This run uses the ASAP7 PDK with modified .lib files. The gates' delay, capacitance and power values were changed, so the results differ from those of the original ASAP7. The other PDK files (.lef, .gds, wire RC) are unchanged.

## config.mk

```make
export PLATFORM = asap7
export DESIGN_NAME = round_key_store
export DESIGN_NICKNAME = d
export VERILOG_FILES = /design/src/rtl/round_key_store.sv
export SDC_FILE = /design/constraint.sdc
export NUM_CORES = 2
export LEC_CHECK = 0
export ABC_AREA = 1
export BUFFER_PORTS_ARGS = -buffer_cell BUFx2_ASAP7_75t_R
export CAP_MARGIN = 20
export CORE_MARGIN = 2
export CORE_UTILIZATION = 55
export CORNER = TC
export CTS_CLUSTER_DIAMETER = 30
export DETAILED_ROUTE_END_ITERATION = 8
export GPL_TIMING_DRIVEN = 0
export PLACE_DENSITY = 0.77
export SLEW_MARGIN = 20
export SYNTH_ARGS = -nofsm -noshare
export SYNTH_HDL_FRONTEND = slang
export SYNTH_SLANG_ARGS = --single-unit
export TC_NLDM_LIB_FILES = /design/modified/asap7sc7p5t_AO_RVT_TT_nldm_211120.lib /design/modified/asap7sc7p5t_INVBUF_RVT_TT_nldm_220122.lib /design/modified/asap7sc7p5t_OA_RVT_TT_nldm_211120.lib /design/modified/asap7sc7p5t_SIMPLE_RVT_TT_nldm_211120.lib /design/modified/asap7sc7p5t_SEQ_RVT_TT_nldm_220123.lib
```

## constraint.sdc

```tcl
# times in ps, capacitances in fF
create_clock -name clk -period 1510 [get_ports clk]
set_clock_uncertainty 5 [all_clocks]
set_input_delay 0 -clock clk [delete_from_list [all_inputs] [get_ports clk]]
set_output_delay 0 -clock clk [all_outputs]
set_load 3 [all_outputs]
```

## src/rtl/round_key_store.sv

```systemverilog
// Round-key store: captures expanded keys and streams them forward or reversed to the round datapath.
// First key one cycle after start (or after keys become valid); outputs hold while rk_ready is low.
module round_key_store #(
    parameter int KEY_S    = 128,
    parameter int MAX_KEYS = 15
) (
    input  logic             clk,
    input  logic             reset,
    input  logic             w_e,
    input  logic [3:0]       w_addr,
    input  logic [KEY_S-1:0] w_key,
    input  logic             w_done,
    input  logic [3:0]       rounds_total,
    input  logic             start,
    input  logic             decrypt,
    input  logic             rk_ready,
    output logic             rk_valid,
    output logic [KEY_S-1:0] rk_data,
    output logic [3:0]       rk_round,
    output logic             rk_last,
    output logic             keys_valid,
    output logic             busy,
    output logic             overlap_err
);

    localparam logic [4:0] MAX_K = 5'(MAX_KEYS);

    typedef enum logic [1:0] {
        IDLE   = 2'd0,
        WAIT   = 2'd1,
        STREAM = 2'd2
    } state_t;

    state_t           state;
    state_t           state_nxt;
    logic             load;
    logic             step;
    logic             finish;

    logic [KEY_S-1:0] key_mem [MAX_KEYS];
    logic             wr_en;
    logic [3:0]       rt_clamp;
    logic [3:0]       len_q;
    logic             dec_q;
    logic [3:0]       cfg_len;
    logic             cfg_dec;
    logic [3:0]       rd_idx;
    logic             rd_last;
    logic [KEY_S-1:0] rd_data;

    assign wr_en    = w_e && ({1'b0, w_addr} < MAX_K);
    assign rt_clamp = (rounds_total == 4'd10 || rounds_total == 4'd12 || rounds_total == 4'd14)
                      ? rounds_total : 4'd14;
    assign busy     = (state != IDLE);

    // In IDLE the stream is launched straight from the live inputs; afterwards from the latched copy.
    assign cfg_len = (state == IDLE) ? rt_clamp : len_q;
    assign cfg_dec = (state == IDLE) ? decrypt : dec_q;

    assign rd_idx  = load    ? (cfg_dec ? cfg_len : 4'd0)
                   : cfg_dec ? (rk_round - 4'd1) : (rk_round + 4'd1);
    assign rd_last = cfg_dec ? (rd_idx == 4'd0) : (rd_idx == cfg_len);
    // Forward a same-cycle write so the fetched key always reflects the newest contents.
    assign rd_data = (wr_en && (w_addr == rd_idx)) ? w_key : key_mem[rd_idx];

    always_ff @(posedge clk) begin
        if (wr_en) begin
            key_mem[w_addr] <= w_key;
        end
    end

    always_ff @(posedge clk or posedge reset) begin
        if (reset) begin
            state <= IDLE;
        end else begin
            state <= state_nxt;
        end
    end

    always_comb begin
        state_nxt = state;
        load      = 1'b0;
        step      = 1'b0;
        finish    = 1'b0;
        case (state)
            IDLE: begin
                if (start) begin
                    if (keys_valid) begin
                        state_nxt = STREAM;
                        load      = 1'b1;
                    end else begin
                        state_nxt = WAIT;
                    end
                end
            end
            WAIT: begin
                if (keys_valid) begin
                    state_nxt = STREAM;
                    load      = 1'b1;
                end
            end
            STREAM: begin
                if (rk_valid && rk_ready) begin
                    if (rk_last) begin
                        state_nxt = IDLE;
                        finish    = 1'b1;
                    end else begin
                        step = 1'b1;
                    end
                end
            end
            default: state_nxt = IDLE;
        endcase
    end

    always_ff @(posedge clk or posedge reset) begin
        if (reset) begin
            rk_valid <= 1'b0;
            rk_data  <= '0;
            rk_round <= 4'd0;
            rk_last  <= 1'b0;
            len_q    <= 4'd0;
            dec_q    <= 1'b0;
        end else begin
            if (load || step) begin
                rk_valid <= 1'b1;
                rk_data  <= rd_data;
                rk_round <= rd_idx;
                rk_last  <= rd_last;
            end else if (finish) begin
                rk_valid <= 1'b0;
                rk_last  <= 1'b0;
            end
            if (state == IDLE && start) begin
                len_q <= rt_clamp;
                dec_q <= decrypt;
            end
        end
    end

    // Completion beats a concurrent rewrite of round 0.
    always_ff @(posedge clk or posedge reset) begin
        if (reset) begin
            keys_valid  <= 1'b0;
            overlap_err <= 1'b0;
        end else begin
            if (w_done) begin
                keys_valid <= 1'b1;
            end else if (wr_en && (w_addr == 4'd0)) begin
                keys_valid <= 1'b0;
            end
            if (wr_en && busy) begin
                overlap_err <= 1'b1;
            end
        end
    end

endmodule

```

## asap7_excerpts/config.mk

```make
# From asap7/config.mk (excerpt)
# The design's config.mk overrides what is set with ?=.
export DONT_USE_CELLS          = *x1p*_ASAP7* *xp*_ASAP7*
export DONT_USE_CELLS          += SDF* ICG*
export IO_PLACER_H             ?= M4
export IO_PLACER_V             ?= M5
export PLACE_DENSITY ?= 0.60
export MIN_ROUTING_LAYER       ?= M2
export MIN_CLK_ROUTING_LAYER   ?= M4
export MAX_ROUTING_LAYER       ?= M7
```

## asap7_excerpts/tech.lef

```lef
# From asap7/lef/asap7_tech_1x_201209.lef (excerpt)
LAYER M1
  TYPE ROUTING ;
  DIRECTION VERTICAL ;
  PITCH 0.036 ;
  WIDTH 0.018 ;
END M1
LAYER M2
  TYPE ROUTING ;
  DIRECTION HORIZONTAL ;
  WIDTH 0.018 ;
  PITCH 0.045 0.036 ;
END M2
LAYER M3
  TYPE ROUTING ;
  DIRECTION VERTICAL ;
  PITCH 0.036 ;
  WIDTH 0.018 ;
END M3
LAYER M4
  TYPE ROUTING ;
  DIRECTION HORIZONTAL ;
  PITCH 0.048 ;
  WIDTH 0.024 ;
END M4
LAYER M5
  TYPE ROUTING ;
  DIRECTION VERTICAL ;
  PITCH 0.048 ;
  WIDTH 0.024 ;
END M5
LAYER M6
  TYPE ROUTING ;
  DIRECTION HORIZONTAL ;
  PITCH 0.064 ;
  WIDTH 0.032 ;
END M6
LAYER M7
  TYPE ROUTING ;
  DIRECTION VERTICAL ;
  PITCH 0.064 ;
  WIDTH 0.032 ;
  TYPE ROUTING ;
  DIRECTION VERTICAL ;
END M7
# From asap7/lef/asap7sc7p5t_28_R_1x_220121a.lef (excerpt)
SITE asap7sc7p5t
  CLASS CORE ;
  SIZE 0.054 BY 0.270 ;
END asap7sc7p5t
```

## asap7_excerpts/setRC.tcl

```tcl
# From asap7/setRC.tcl (excerpt)
# kohm/um and fF/um, for estimates until the routed wires are extracted.
set_layer_rc -layer M2 -resistance 4.62311E-02 -capacitance 1.84542E-01
set_layer_rc -layer M3 -resistance 3.63251E-02 -capacitance 1.53955E-01
set_layer_rc -layer M4 -resistance 2.03083E-02 -capacitance 1.89434E-01
set_layer_rc -layer M5 -resistance 1.93005E-02 -capacitance 1.71593E-01
set_layer_rc -layer M6 -resistance 1.18619E-02 -capacitance 1.76146E-01
set_layer_rc -layer M7 -resistance 1.25311E-02 -capacitance 1.47030E-01
set_wire_rc -signal -resistance 3.23151E-02 -capacitance 1.73323E-01
set_wire_rc -clock -resistance 5.13971E-02 -capacitance 1.44549E-01
```

## asap7_excerpts/modified/cells.lib

```liberty
/* modified .lib: these are not the original PDK's values */
/* Excerpt of the modified library that the flow read. It holds, for a selection of cell families,
   the type with the most instances after synthesis. It also covers part of the worst setup path
   after synthesis. Delay tables are given for some arcs of that path, cut to the rows and columns
   near its slews and loads. Of an arc's conditions, only those that set its delay on the path are
   kept. The other tables are samples, cut to their first index points. Units and nominal
   conditions, the same in each file, are given once. Everything else is left out. */
/* /design/modified/asap7sc7p5t_AO_RVT_TT_nldm_211120.lib (modified) */
library (asap7sc7p5t_AO_RVT_TT_nldm_211120) {
  delay_model : table_lookup;
  capacitive_load_unit (1,ff);
  leakage_power_unit : "1pW";
  time_unit : "1ps";
  voltage_unit : "1V";
  nom_voltage : 0.7;
  lu_table_template (delay_template_7x7_x1) {
    variable_1 : input_net_transition;
    variable_2 : total_output_net_capacitance;
  }
  cell (AO21x1_ASAP7_75t_R) {
    area : 0.08748;
    leakage_power () {
      value : 215.973;
    }
    pin (Y) {
      direction : output;
      function : "(A1 * A2) + (B)";
    }
    pin (A1) {
      direction : input;
      capacitance : 0.372537;
    }
    pin (A2) {
      direction : input;
      capacitance : 0.381913;
    }
    pin (B) {
      direction : input;
      capacitance : 0.382394;
    }
  }
  cell (AOI21x1_ASAP7_75t_R) {
    area : 0.11664;
    pin (Y) {
      direction : output;
      function : "(!A1 * !B) + (!A2 * !B)";
      timing () {
        related_pin : "A1";
        timing_sense : negative_unate;
        timing_type : combinational;
        cell_rise (delay_template_7x7_x1) {
          index_1 ("20, 40, 80");
          index_2 ("0.36, 0.72");
          values ( \
            "21.2288, 24.6582", \
            "26.2256, 30.4204", \
            "33.0092, 38.5188" \
          );
        }
      }
    }
    pin (A1) {
      direction : input;
      capacitance : 0.745388;
    }
    pin (A2) {
      direction : input;
      capacitance : 0.645404;
    }
    pin (B) {
      direction : input;
      capacitance : 0.760028;
    }
  }
}
/* /design/modified/asap7sc7p5t_INVBUF_RVT_TT_nldm_220122.lib (modified) */
library (asap7sc7p5t_INVBUF_RVT_TT_nldm_211120) {
  lu_table_template (delay_template_7x7_x1) {
    variable_1 : input_net_transition;
    variable_2 : total_output_net_capacitance;
  }
  cell (BUFx2_ASAP7_75t_R) {
    area : 0.0729;
    leakage_power () {
      value : 189.632;
    }
    pin (Y) {
      direction : output;
      function : "A";
      timing () {
        related_pin : "A";
        timing_sense : positive_unate;
        timing_type : combinational;
        cell_fall (delay_template_7x7_x1) {
          index_1 ("40, 80");
          index_2 ("5.76, 11.52");
          values ( \
            "77.4114, 96.8468", \
            "96.2016, 115.847" \
          );
        }
      }
    }
    pin (A) {
      direction : input;
      capacitance : 0.502222;
    }
  }
  cell (INVx1_ASAP7_75t_R) {
    area : 0.04374;
    leakage_power () {
      value : 66.5064;
    }
    pin (Y) {
      direction : output;
      function : "!A";
    }
    pin (A) {
      direction : input;
      capacitance : 0.489743;
    }
  }
  cell (INVx3_ASAP7_75t_R) {
    area : 0.0729;
    pin (Y) {
      direction : output;
      function : "!A";
      timing () {
        related_pin : "A";
        timing_sense : negative_unate;
        timing_type : combinational;
        cell_fall (delay_template_7x7_x1) {
          index_1 ("40, 80, 160");
          index_2 ("1.44, 2.88, 5.76");
          values ( \
            "13.736, 18.2978, 25.1875", \
            "17.7377, 24.0972, 33.6809", \
            "22.747, 31.4092, 44.6453" \
          );
        }
      }
    }
    pin (A) {
      direction : input;
      capacitance : 1.39582;
    }
  }
}
/* /design/modified/asap7sc7p5t_OA_RVT_TT_nldm_211120.lib (modified) */
library (asap7sc7p5t_OA_RVT_TT_nldm_211120) {
  lu_table_template (delay_template_7x7_x1) {
    variable_1 : input_net_transition;
    variable_2 : total_output_net_capacitance;
  }
  power_lut_template (power_template_7x7_x1) {
    variable_1 : input_transition_time;
    variable_2 : total_output_net_capacitance;
  }
  cell (OAI21x1_ASAP7_75t_R) {
    area : 0.11664;
    leakage_power () {
      value : 175.106;
    }
    pin (Y) {
      direction : output;
      function : "(!A1 * !A2) + (!B)";
      timing () {
        related_pin : "A2";
        timing_sense : negative_unate;
        timing_type : combinational;
        cell_fall (delay_template_7x7_x1) {
          index_1 ("20, 40, 80, 160");
          index_2 ("0.72, 1.44");
          values ( \
            "17.1234, 20.7871", \
            "21.6556, 26.0813", \
            "27.5703, 33.493", \
            "34.9104, 42.814" \
          );
        }
      }
      internal_power () {
        related_pin : "B";
        when : "(!A1 * A2)";
        rise_power (power_template_7x7_x1) {
          index_1 ("5, 10");
          index_2 ("0.72, 1.44, 2.88");
          values ( \
            "0.251612, 0.254314, 0.258657", \
            "0.244283, 0.249177, 0.250956" \
          );
        }
      }
    }
    pin (A1) {
      direction : input;
      capacitance : 1.1124;
    }
    pin (A2) {
      direction : input;
      capacitance : 0.952497;
    }
    pin (B) {
      direction : input;
      capacitance : 1.25069;
    }
  }
}
/* /design/modified/asap7sc7p5t_SIMPLE_RVT_TT_nldm_211120.lib (modified) */
library (asap7sc7p5t_SIMPLE_RVT_TT_nldm_211120) {
  lu_table_template (delay_template_7x7_x1) {
    variable_1 : input_net_transition;
    variable_2 : total_output_net_capacitance;
  }
  power_lut_template (power_template_7x7_x1) {
    variable_1 : input_transition_time;
    variable_2 : total_output_net_capacitance;
  }
  cell (AND3x1_ASAP7_75t_R) {
    area : 0.08748;
    leakage_power () {
      value : 161.216;
    }
    pin (Y) {
      direction : output;
      function : "(A * B * C)";
      timing () {
        related_pin : "A";
        timing_sense : positive_unate;
        timing_type : combinational;
        cell_rise (delay_template_7x7_x1) {
          index_1 ("5, 10");
          index_2 ("0.72, 1.44, 2.88");
          values ( \
            "30.8835, 36.2167, 45.3374", \
            "32.7106, 38.1105, 47.1264" \
          );
        }
      }
    }
    pin (A) {
      direction : input;
      capacitance : 0.448214;
    }
    pin (B) {
      direction : input;
      capacitance : 0.420291;
    }
    pin (C) {
      direction : input;
      capacitance : 0.41974;
    }
  }
  cell (FAx1_ASAP7_75t_R) {
    area : 0.20412;
    leakage_power () {
      value : 205.823;
    }
    pin (CON) {
      direction : output;
      function : "(!A * !B) + (!A * !CI) + (!B * !CI)";
      timing () {
        related_pin : "CI";
        timing_sense : negative_unate;
        timing_type : combinational;
        when : "(A * !B)";
        cell_fall (delay_template_7x7_x1) {
          index_1 ("40, 80");
          index_2 ("0.72, 1.44, 2.88");
          values ( \
            "26.6413, 32.35, 41.5985", \
            "34.8, 42.2358, 54.5584" \
          );
        }
      }
    }
    pin (SN) {
      direction : output;
      function : "(A * B * !CI) + (A * !B * CI) + (!A * B * CI) + (!A * !B * !CI)";
    }
    pin (A) {
      direction : input;
      capacitance : 1.38849;
    }
    pin (B) {
      direction : input;
      capacitance : 1.5175;
    }
    pin (CI) {
      direction : input;
      capacitance : 1.13579;
    }
  }
  cell (NAND2x1_ASAP7_75t_R) {
    area : 0.08748;
    leakage_power () {
      value : 145.977;
    }
    pin (Y) {
      direction : output;
      function : "(!A) + (!B)";
      timing () {
        related_pin : "B";
        timing_sense : negative_unate;
        timing_type : combinational;
        cell_fall (delay_template_7x7_x1) {
          index_1 ("10, 20, 40");
          index_2 ("0.72, 1.44");
          values ( \
            "12.8671, 16.2337", \
            "16.141, 20.7119", \
            "20.3878, 26.7007" \
          );
        }
      }
      internal_power () {
        related_pin : "B";
        rise_power (power_template_7x7_x1) {
          index_1 ("5, 10, 20");
          index_2 ("0.72, 1.44");
          values ( \
            "0.215223, 0.223785", \
            "0.206756, 0.213464", \
            "0.19838, 0.203484" \
          );
        }
      }
    }
    pin (A) {
      direction : input;
      capacitance : 0.782245;
    }
    pin (B) {
      direction : input;
      capacitance : 0.782361;
    }
  }
  cell (NOR2x1_ASAP7_75t_R) {
    area : 0.08748;
    leakage_power () {
      value : 81.2422;
    }
    pin (Y) {
      direction : output;
      function : "(!A * !B)";
    }
    pin (A) {
      direction : input;
      capacitance : 0.720979;
    }
    pin (B) {
      direction : input;
      capacitance : 0.73237;
    }
  }
  cell (NOR2x2_ASAP7_75t_R) {
    area : 0.1458;
    pin (Y) {
      direction : output;
      function : "(!A * !B)";
      timing () {
        related_pin : "A";
        timing_sense : negative_unate;
        timing_type : combinational;
        cell_rise (delay_template_7x7_x1) {
          index_1 ("20, 40, 80");
          index_2 ("1.44, 2.88, 5.76");
          values ( \
            "24.4891, 30.4682, 41.0642", \
            "30.3276, 37.5051, 50.0399", \
            "37.846, 47.3447, 63.0275" \
          );
        }
      }
    }
    pin (A) {
      direction : input;
      capacitance : 1.39017;
    }
    pin (B) {
      direction : input;
      capacitance : 1.4766;
    }
  }
  cell (OR3x1_ASAP7_75t_R) {
    area : 0.08748;
    leakage_power () {
      value : 102.738;
    }
    pin (Y) {
      direction : output;
      function : "(A) + (B) + (C)";
      timing () {
        related_pin : "A";
        timing_sense : positive_unate;
        timing_type : combinational;
        cell_rise (delay_template_7x7_x1) {
          index_1 ("5, 10");
          index_2 ("0.72, 1.44, 2.88");
          values ( \
            "23.8154, 29.2933, 39.7035", \
            "26.8149, 32.2825, 42.709" \
          );
        }
      }
    }
    pin (A) {
      direction : input;
      capacitance : 0.502783;
    }
    pin (B) {
      direction : input;
      capacitance : 0.470103;
    }
    pin (C) {
      direction : input;
      capacitance : 0.470346;
    }
  }
  cell (TIEHIx1_ASAP7_75t_R) {
    area : 0.04374;
    leakage_power () {
      value : 1.42924;
    }
    pin (H) {
      direction : output;
      function : "1";
    }
  }
  cell (XOR2x2_ASAP7_75t_R) {
    area : 0.16038;
    leakage_power () {
      value : 275.189;
    }
    pin (Y) {
      direction : output;
      function : "(A * !B) + (!A * B)";
      timing () {
        related_pin : "B";
        timing_sense : negative_unate;
        timing_type : combinational;
        when : "A";
        cell_rise (delay_template_7x7_x1) {
          index_1 ("20, 40, 80");
          index_2 ("1.44, 2.88, 5.76");
          values ( \
            "68.6857, 75.5837, 87.4304", \
            "79.3806, 86.3983, 98.2374", \
            "94.6429, 101.537, 113.367" \
          );
        }
      }
    }
    pin (A) {
      direction : input;
      capacitance : 0.718253;
    }
    pin (B) {
      direction : input;
      capacitance : 0.758184;
    }
  }
}
/* /design/modified/asap7sc7p5t_SEQ_RVT_TT_nldm_220123.lib (modified) */
library (asap7sc7p5t_SEQ_RVT_TT_nldm_220123) {
  lu_table_template (delay_template_7x7) {
    variable_1 : input_net_transition;
    variable_2 : total_output_net_capacitance;
  }
  power_lut_template (passive_power_template_7x1) {
    variable_1 : input_transition_time;
  }
  cell (DFFASRHQNx1_ASAP7_75t_R) {
    area : 0.37908;
    pin (QN) {
      direction : output;
      function : "IQN";
      timing () {
        related_pin : "CLK";
        timing_sense : non_unate;
        timing_type : rising_edge;
        cell_fall (delay_template_7x7) {
          index_1 ("5, 10");
          index_2 ("0.72, 1.44");
          values ( \
            "63.8259, 70.9223", \
            "65.9139, 73.0266" \
          );
        }
      }
    }
    pin (CLK) {
      direction : input;
      capacitance : 0.388835;
    }
    pin (D) {
      direction : input;
      capacitance : 0.47181;
    }
    pin (RESETN) {
      direction : input;
      capacitance : 0.621424;
    }
    pin (SETN) {
      direction : input;
      capacitance : 0.906738;
    }
    ff (IQN,IQNN) {
      clear : "!SETN";
      clocked_on : "CLK";
      next_state : "!D";
      preset : "!RESETN";
    }
  }
  cell (DFFHQNx1_ASAP7_75t_R) {
    area : 0.2916;
    leakage_power () {
      value : 326.227;
    }
    pin (QN) {
      direction : output;
      function : "IQN";
    }
    pin (CLK) {
      direction : input;
      capacitance : 0.398778;
      internal_power () {
        when : "(!D * !QN)";
        fall_power (passive_power_template_7x1) {
          index_1 ("5, 10");
          values ( \
            "0.52793, 0.524773" \
          );
        }
      }
    }
    pin (D) {
      direction : input;
      capacitance : 0.46941;
    }
    ff (IQN,IQNN) {
      clocked_on : "CLK";
      next_state : "!D";
    }
  }
}
```

# results with the modified .lib
======== Yosys cells after proc, flatten, opt, wreduce, memory -nomap -nowiden ========
Memory sizes are Yosys's and may differ from the RTL's.
Cells that the tools add are included.
cells by class
  equal/unequal tests ..................... 11
  add/sub/neg operators ................... 2
  reductions and logical operators ........ 16
  multiplexer cells ....................... 30
  $lt $le $gt $ge ......................... 1
operator list
  cell                 number
  $mux 128             1
  $mux 4               5
  $mux 1               17
  $eq 4x4->1 const B   3
  $mux 2               5
  $eq 4x4->1           2
  $logic_not 4->1      2
  $ne 2x2->1 const B   4
  $logic_and 1x1->1    6
  $pmux 2 s3           1
  $reduce_bool 2->1    3
  $add 4x1->4 const B  1
  $lt 4x4->1 const B   1
  $reduce_and 4->1     1
  $sub 4x1->4 const B  1
  $logic_or 1x1->1     3
  $eq 2x1->1 const B   1
  $eq 2x2->1 const B   1
  $logic_not 2->1      1
  $pmux 1 s2           1
word-level totals
  output and inout bits ................... 137
  RAM bits ................................ 1920
  flip-flop bits (word level) ............. 143
  logic and storage cells ................. 70
  memories ................................ 1
memories
  name     words  width  read ports  clocked after Yosys merged registers in  write ports  RTL line  RTL
  key_mem  15     128    1           0                                        1            40        logic [KEY_S-1:0] key_mem [MAX_KEYS];

======== Longest topological paths before layout ========
  depth after elaboration ................. 10
  mapped depth ............................ 18
  mapped depth without buffers ............ 15

======== Worst setup path after synthesis ========
Ideal clock, no wire load.
  path type ............................... register to register
  start ................................... register state[0]
  end ..................................... register rk_data[12]
  library setup time ...................... 28.7 ps
  arrival time ............................ 775.3 ps
  path slack .............................. 701.0 ps
  period minus slack after synthesis ...... 809.0 ps
  stages on the path, launching flop included .. 19
  cells stage by stage .................... DFFASRHQNx1 > BUFx4f > AOI21x1 > INVx2 > NAND2x2 > FAx1 > XOR2x2 > INVx1 > NAND2x1 > AOI21x1 > NOR2x2 > INVx3 > BUFx3 > BUFx2 > AOI21x1 > OAI21x1 > NAND2x1 > NAND2x1 > AOI21x1
on the way
  longest elaborated chain between the ends .. 7
  elaborated cells between the ends (all ways) .. 15
RTL lines
  item                                                    RTL line  RTL
  start, declared                                         34        state_t state;
  start signal, assigned                                  76        state <= state_nxt;
  branches (longest 7 deep; another with $mem_v2 15x128)  n/a
  end signal, assigned                                    127       rk_data <= rd_data;
  end, declared                                           18        output logic [KEY_S-1:0] rk_data,
Several ways; the timed one is not identified.
A chain may end at the register's enable or synchronous reset.

======== Final worst setup path ========
  start ................................... register state[0]
  end ..................................... register rk_data[60]
The elaborated chain is that of the path after synthesis.

======== Use of the excerpt's cells after synthesis ========
cells by type
  cell              number  area of all instances (um^2)
  BUFx2             2157    157.245
  NAND2x1           2078    181.783
  DFFHQNx1          1920    559.872
  OAI21x1           1623    189.307
  INVx1             1191    52.094
  AO21x1            1036    90.629
  AND3x1            1029    90.017
  AOI21x1           785     91.562
  NOR2x1            144     12.597
  DFFASRHQNx1       142     53.829
  OR3x1             4       0.350
  NOR2x2            2       0.292
  INVx3             2       0.146
  FAx1              1       0.204
  XOR2x2            1       0.160
  TIEHIx1           1       0.044
  other types (15)  1604    194.410
  all cells         13720   1674.542

======== Cell delays on the worst setup path before layout ========
Ideal clock, no wire load.
start of the path
  path type ............................... register to register
  launch clock arrival .................... 0.0 ps
arc by arc
  cell         arc        edges         input transition (ps)  fanout  output load (fF)  arc delay (ps)
  DFFASRHQNx1  CLK to QN  rise to fall  0.0                    1       0.94              63.9
  BUFx4f       A to Y     fall to fall  28.4                   8       5.68              57.0
  AOI21x1      A2 to Y    fall to rise  29.2                   2       2.05              40.5
  INVx2        A to Y     rise to fall  58.3                   3       2.90              25.1
  NAND2x2      B to Y     fall to rise  28.1                   5       5.57              40.0
  FAx1         CI to CON  rise to fall  60.6                   1       0.75              31.1
  XOR2x2       B to Y     fall to rise  38.8                   3       2.47              83.8
  INVx1        A to Y     rise to fall  32.1                   2       1.51              20.6
  NAND2x1      A to Y     fall to rise  22.5                   1       0.65              25.5
  AOI21x1      A2 to Y    rise to fall  30.7                   3       2.87              37.2
  NOR2x2       A to Y     fall to rise  52.9                   6       4.17              46.8
  INVx3        A to Y     rise to fall  56.0                   6       3.28              21.7
  BUFx3        A to Y     fall to fall  24.4                   10      7.16              62.0
  BUFx2        A to Y     fall to fall  41.5                   10      7.39              83.6
  AOI21x1      B to Y     fall to rise  59.0                   1       0.95              43.8
  OAI21x1      A2 to Y    rise to fall  50.4                   1       0.78              23.6
  NAND2x1      B to Y     fall to rise  36.9                   1       0.78              27.6
  NAND2x1      B to Y     rise to fall  31.4                   1       0.75              18.8
  AOI21x1      A1 to Y    fall to rise  21.5                   1       0.47              22.7
at the end point
  arrival time ............................ 775.3 ps
  required time ........................... 1476.3 ps
  path slack .............................. 701.0 ps

# results with the modified .lib
==> run summary <==
The flow ran to the end, and the final reports show no timing, DRC or antenna violations. After the first detailed-routing iteration, the DRC count stood at around 2500. The destination of the worst hold path is rk_last. Setup repair after global routing left no endpoint under its margin. The critical path goes through BUFx4f > NAND3x1 > BUFx2 > NAND2x2 > FAx1 > XOR2x2 > INVx1 > NAND2x1 > AOI21x1 > NOR2x2 > BUFx3 > BUFx2 > AOI21x1 > OAI21x1 > NAND2x1 > NAND2x1 > AOI21x1. The net switching fraction of the power is 44.05%. The largest fanout on the critical path came out at 10. The worst slew margin relative to its limit came out at 15.11%.

Wires add up to roughly 50 mm. STA classifies the critical path endpoint as a register. The slowest stage of the critical path belongs to the cell BUFx2. The count of antenna-violating nets left after detailed routing came out at 0. The count of H-tree levels built during CTS came out at 3.

Cells with a size suffix above 1 make up between 30% and 40% of the layout. The path class of the tightest hold or removal check is input pin to register. The number of hold violations in the final report is 0. The number of warnings issued by yosys came out at 1. The power density over the cells is 5346 nW/µm². The worst-case IR drop observed on VDD is 2.201 mV. The number of slew-limit violations in the final report came out at 0. The capture point of the worst reg-to-reg path is rk_data[60]. In this run the register-to-register setup slack is ~350 ps. Once the floorplan was initialized, standard cells occupied 55.47% of the core. The total power is roughly 10 mW.

The total of endpoints with negative setup slack in the final report came out at 0. The part of the power in registers came out at roughly 22%. The post-synthesis sequential area ratio came out at between 30% and 40%. The synthesized area per cell came out at ~0.12 µm². The summed instance area of the synthesized netlist came out at between 1500 and 2000 µm². The clock transition at the registers of the reported paths came out at 33 ps. The leakage power figure is ~2300 nW. The wire length of the first global-routing pass came out at 70.33 mm. The startpoint identified for the worst register-to-register timing path is state[0]. The total area inside the core boundary comes to between 3000 and 4000 µm². The total negative slack is 0 ps.

The maximum number of pins on one net before global-route repair is 38. In this run the vertical extent of the chip is between 50 and 60 µm. Combinational logic burns between 60% and 70% of the power.

Ranked by total cell area, the synthesized netlist is headed by DFFHQNx1 (33%), OAI21x1 (11%), NAND2x1 (11%). The routability congestion estimate from global placement came out at ~0.62. The startpoint identified for the worst hold timing path is rounds_total[0]. Clock tree synthesis selected as its root buffer the cell BUFx16f. For the pin with the worst max-slew slack, the measured transition is between 200 and 300 ps. The overall die area came out at roughly 3500 µm². The data required time of the critical path came out at 1742 ps.

The horizontal die dimension came out at just under 60 µm. Summed over all instances, the cell type with the most area after synthesis is DFFHQNx1. The antenna diode count is 0. The minimum period implied by the final worst setup slack is 1158 ps.

The synthesized design contains 2062 register bits. The number of buffers between clock root and the deepest sink is 4. Dividing the detail-routed via count by the number of cells gives roughly 8.0. The routed length on M4 came out at roughly 7.3 mm. The final routed wire length divided by cell count is approximately 3.1 µm. The cell class contributing the biggest share of worst-path delay is buffers and inverters. The total of buffers placed on input and output ports came out at around 280.

In this design, the stage delay of the slowest critical-path cell is around 150 ps. The final-stage net count came out at about 16000. The number of clock buffers added by TritonCTS is about 120. Global routing consumed, over all layers together, between 15 and 20% of the routing resources. The max-capacitance violation count is 0. The analysis attributes to net switching a power of approximately 4.4 mW. The type of the worst setup path is register to register. The buffering stage count on the worst path with inverters included is 5. Wire segments on M3 add up to 23.92 mm in the final route.

The post-route worst setup slack is 352.2 ps. The part of the cycle the worst path needs came out at 76.68%. The area overhead of the layout relative to synthesis came out at 11.65%. The total half-perimeter wirelength after legalization and detailed placement came out at about 37 mm. The overall overflow remaining after global route is 0. The worst path arrival time came out at around 1400 ps.

The internal power contribution is 5.590 mW. The final routed DRC violation total came out at 0. The worst setup path is launched from a register.

The number of cell instances on the worst register-to-register path came out at 17. The worst setup timing slack at the placement stage is roughly 420 ps. The maximum frequency from static timing analysis is 863.7 MHz.

The worst hold path cell count came out at 12. Across all layers, the routed design uses ~130k vias. In this run, distinct cell masters in the synthesized netlist total 31. The number of detailed-routing iterations run before antenna repair is 6.

The CTS sink count came out at approximately 2100. After floorplanning, the core was divided into around 200 placement rows. The worst-skew pair later-pin latency is 278 ps. The M2 routed wirelength after detailed routing came out at 16.84 mm.

The CTS tree is built. The total stage count of the critical path came out at 17. The via count of the first global-routing pass is 111000.

For this design the top-level I/O count stands at 280. The share of power burned in the clock network is about 17%. The share of the synthesized area in the top cell type came out at around a third.

The gate count of the mapped netlist came out at between 10000 and 15000.
## metal layers
metal	vias up	GRT usage, %	part of all wire (%)
M1	46920	-	-
M2	71640	37.64	34
M3	9686	33.79	48
M4	908	5.634	15
M5	67	3.413	3.4
M6	3	0.4682	0.41
M7	-	0.01571	0.010
## cells by family (layout without fill, tap and decap cells)
family | Yosys count | count (layout) | synth area share, %
AND/OR/NAND/NOR | 3791 | 3791 | 22.09
flip-flops | 2062 | 2062 | 36.65
other | 1 | 142 | 0.002612
AO/OA/AOI/OAI | 4402 | 4402 | 28.03
adder cells (fa/ha/maj) | 1 | 1 | 0.01219
XOR/XNOR | 1 | 1 | 0.009578
buffers and inverters | 3462 | 5071 | 13.21
## synthesized netlist by cell type, drive strengths merged
library cell and instances:
XOR2 1, AND4 1, AOI211 1, OAI21 1623
FA 1, NAND3 519, DFFASRHQN 142, AO32 1
OR3 4, INV 1199, NAND2 2082, DFFHQN 1920
AND2 10, BUF 2263, TIEHI 1, AOI21 785
AO21 1036, NOR2 146, AND3 1029, OA21 956
## power groups by stage
stage	clock network, mW	logic, mW	registers, mW
final	1.73	6.04	2.22
after global routing	1.77	6.25	2.24
after floorplan	0	4.67	2.27
after detailed placement	0	5.85	2.29
after CTS	1.72	5.96	2.22
after global placement	0	5.80	2.28
## worst reg2reg max path, stage by stage, from the launching register on
cell and delay (ps):
DFFASRHQNx1 77, BUFx4f 60, NAND3x1 58, BUFx2 66, NAND2x2 29, FAx1 34, XOR2x2 68, INVx1 27
NAND2x1 19, AOI21x1 52, NOR2x2 99, BUFx3 145, BUFx2 155, AOI21x1 99, OAI21x1 32, NAND2x1 37
NAND2x1 28, AOI21x1 27
## cell usage in the layout, fill, tap and decap left out, types with 5 or more instances in the layout
master,instances
AND2x2,10
AND3x1,1029
AO21x1,1036
AOI21x1,785
BUFx10,31
BUFx12f,5
BUFx16f,15
BUFx2,3505
BUFx24,109
BUFx3,80
BUFx4f,11
BUFx5,6
BUFx6f,34
BUFx8,11
DFFASRHQNx1,142
DFFHQNx1,1920
INVx1,1196
INVx2,6
INVx3,20
INVx4,13
INVx5,7
INVx6,6
NAND2x1,2078
NAND3x1,519
NOR2x1,144
OA21x2,956
OAI21x1,1623
TIEHIx1,142
## final cells by class
class                      instances  area [µm²]
tap                              611       17.82
tie                              142       6.211
timing repair buffer            1398       106.1
buffer                          2263       168.9
inverter                        1199       52.63
multi-input combinational       8195       839.6
clock buffer                     153       57.62
fill                           16070        1149
clock inverter                    58       7.130
sequential                      2062       613.7
## state kept, by name, summed over array words and instances, names as in the netlist
register	flops
rk_valid	1
key_mem	1920
rk_round	4
len_q	3
dec_q	1
keys_valid	1
overlap_err	1
state	2
rk_last	1
rk_data	128
## worst max-delay path by stage
stage                              to      from  slack (ps)
after floorplan           rk_data[12]  state[0]         701
after global placement    rk_data[60]  state[0]         424
after detailed placement  rk_data[60]  state[1]         418
after CTS                 rk_data[60]  state[1]         367
after global routing      rk_data[60]  state[0]         319
final                     rk_data[60]  state[0]         352
## per-stage QoR
stage | utilization (%) | hold WS (ps) | area (µm²) | instances
2_1_floorplan | - | 23.88 | 1681 | 13860
3_3_place_gp | 56.94 | 65.13 | 1719 | 14750
3_5_place_dp | 57.14 | 27.56 | 1725 | 14780
4_1_cts | 61.91 | 0.03114 | 1869 | 16080
5_1_grt | 61.93 | 14.23 | 1870 | 16080
6_report | 61.93 | 11.47 | 1870 | 16080
## what timing repair did
| item | in CTS | in global routing |
|---|---|---|
| gates resized for setup | 0 | 0 |
| endpoints found under the hold margin | 2201 | 0 |
| setup buffers | 0 | 0 |
| hold buffers | 1086 | 0 |
Note: power is estimated with default switching activity, not from simulation.
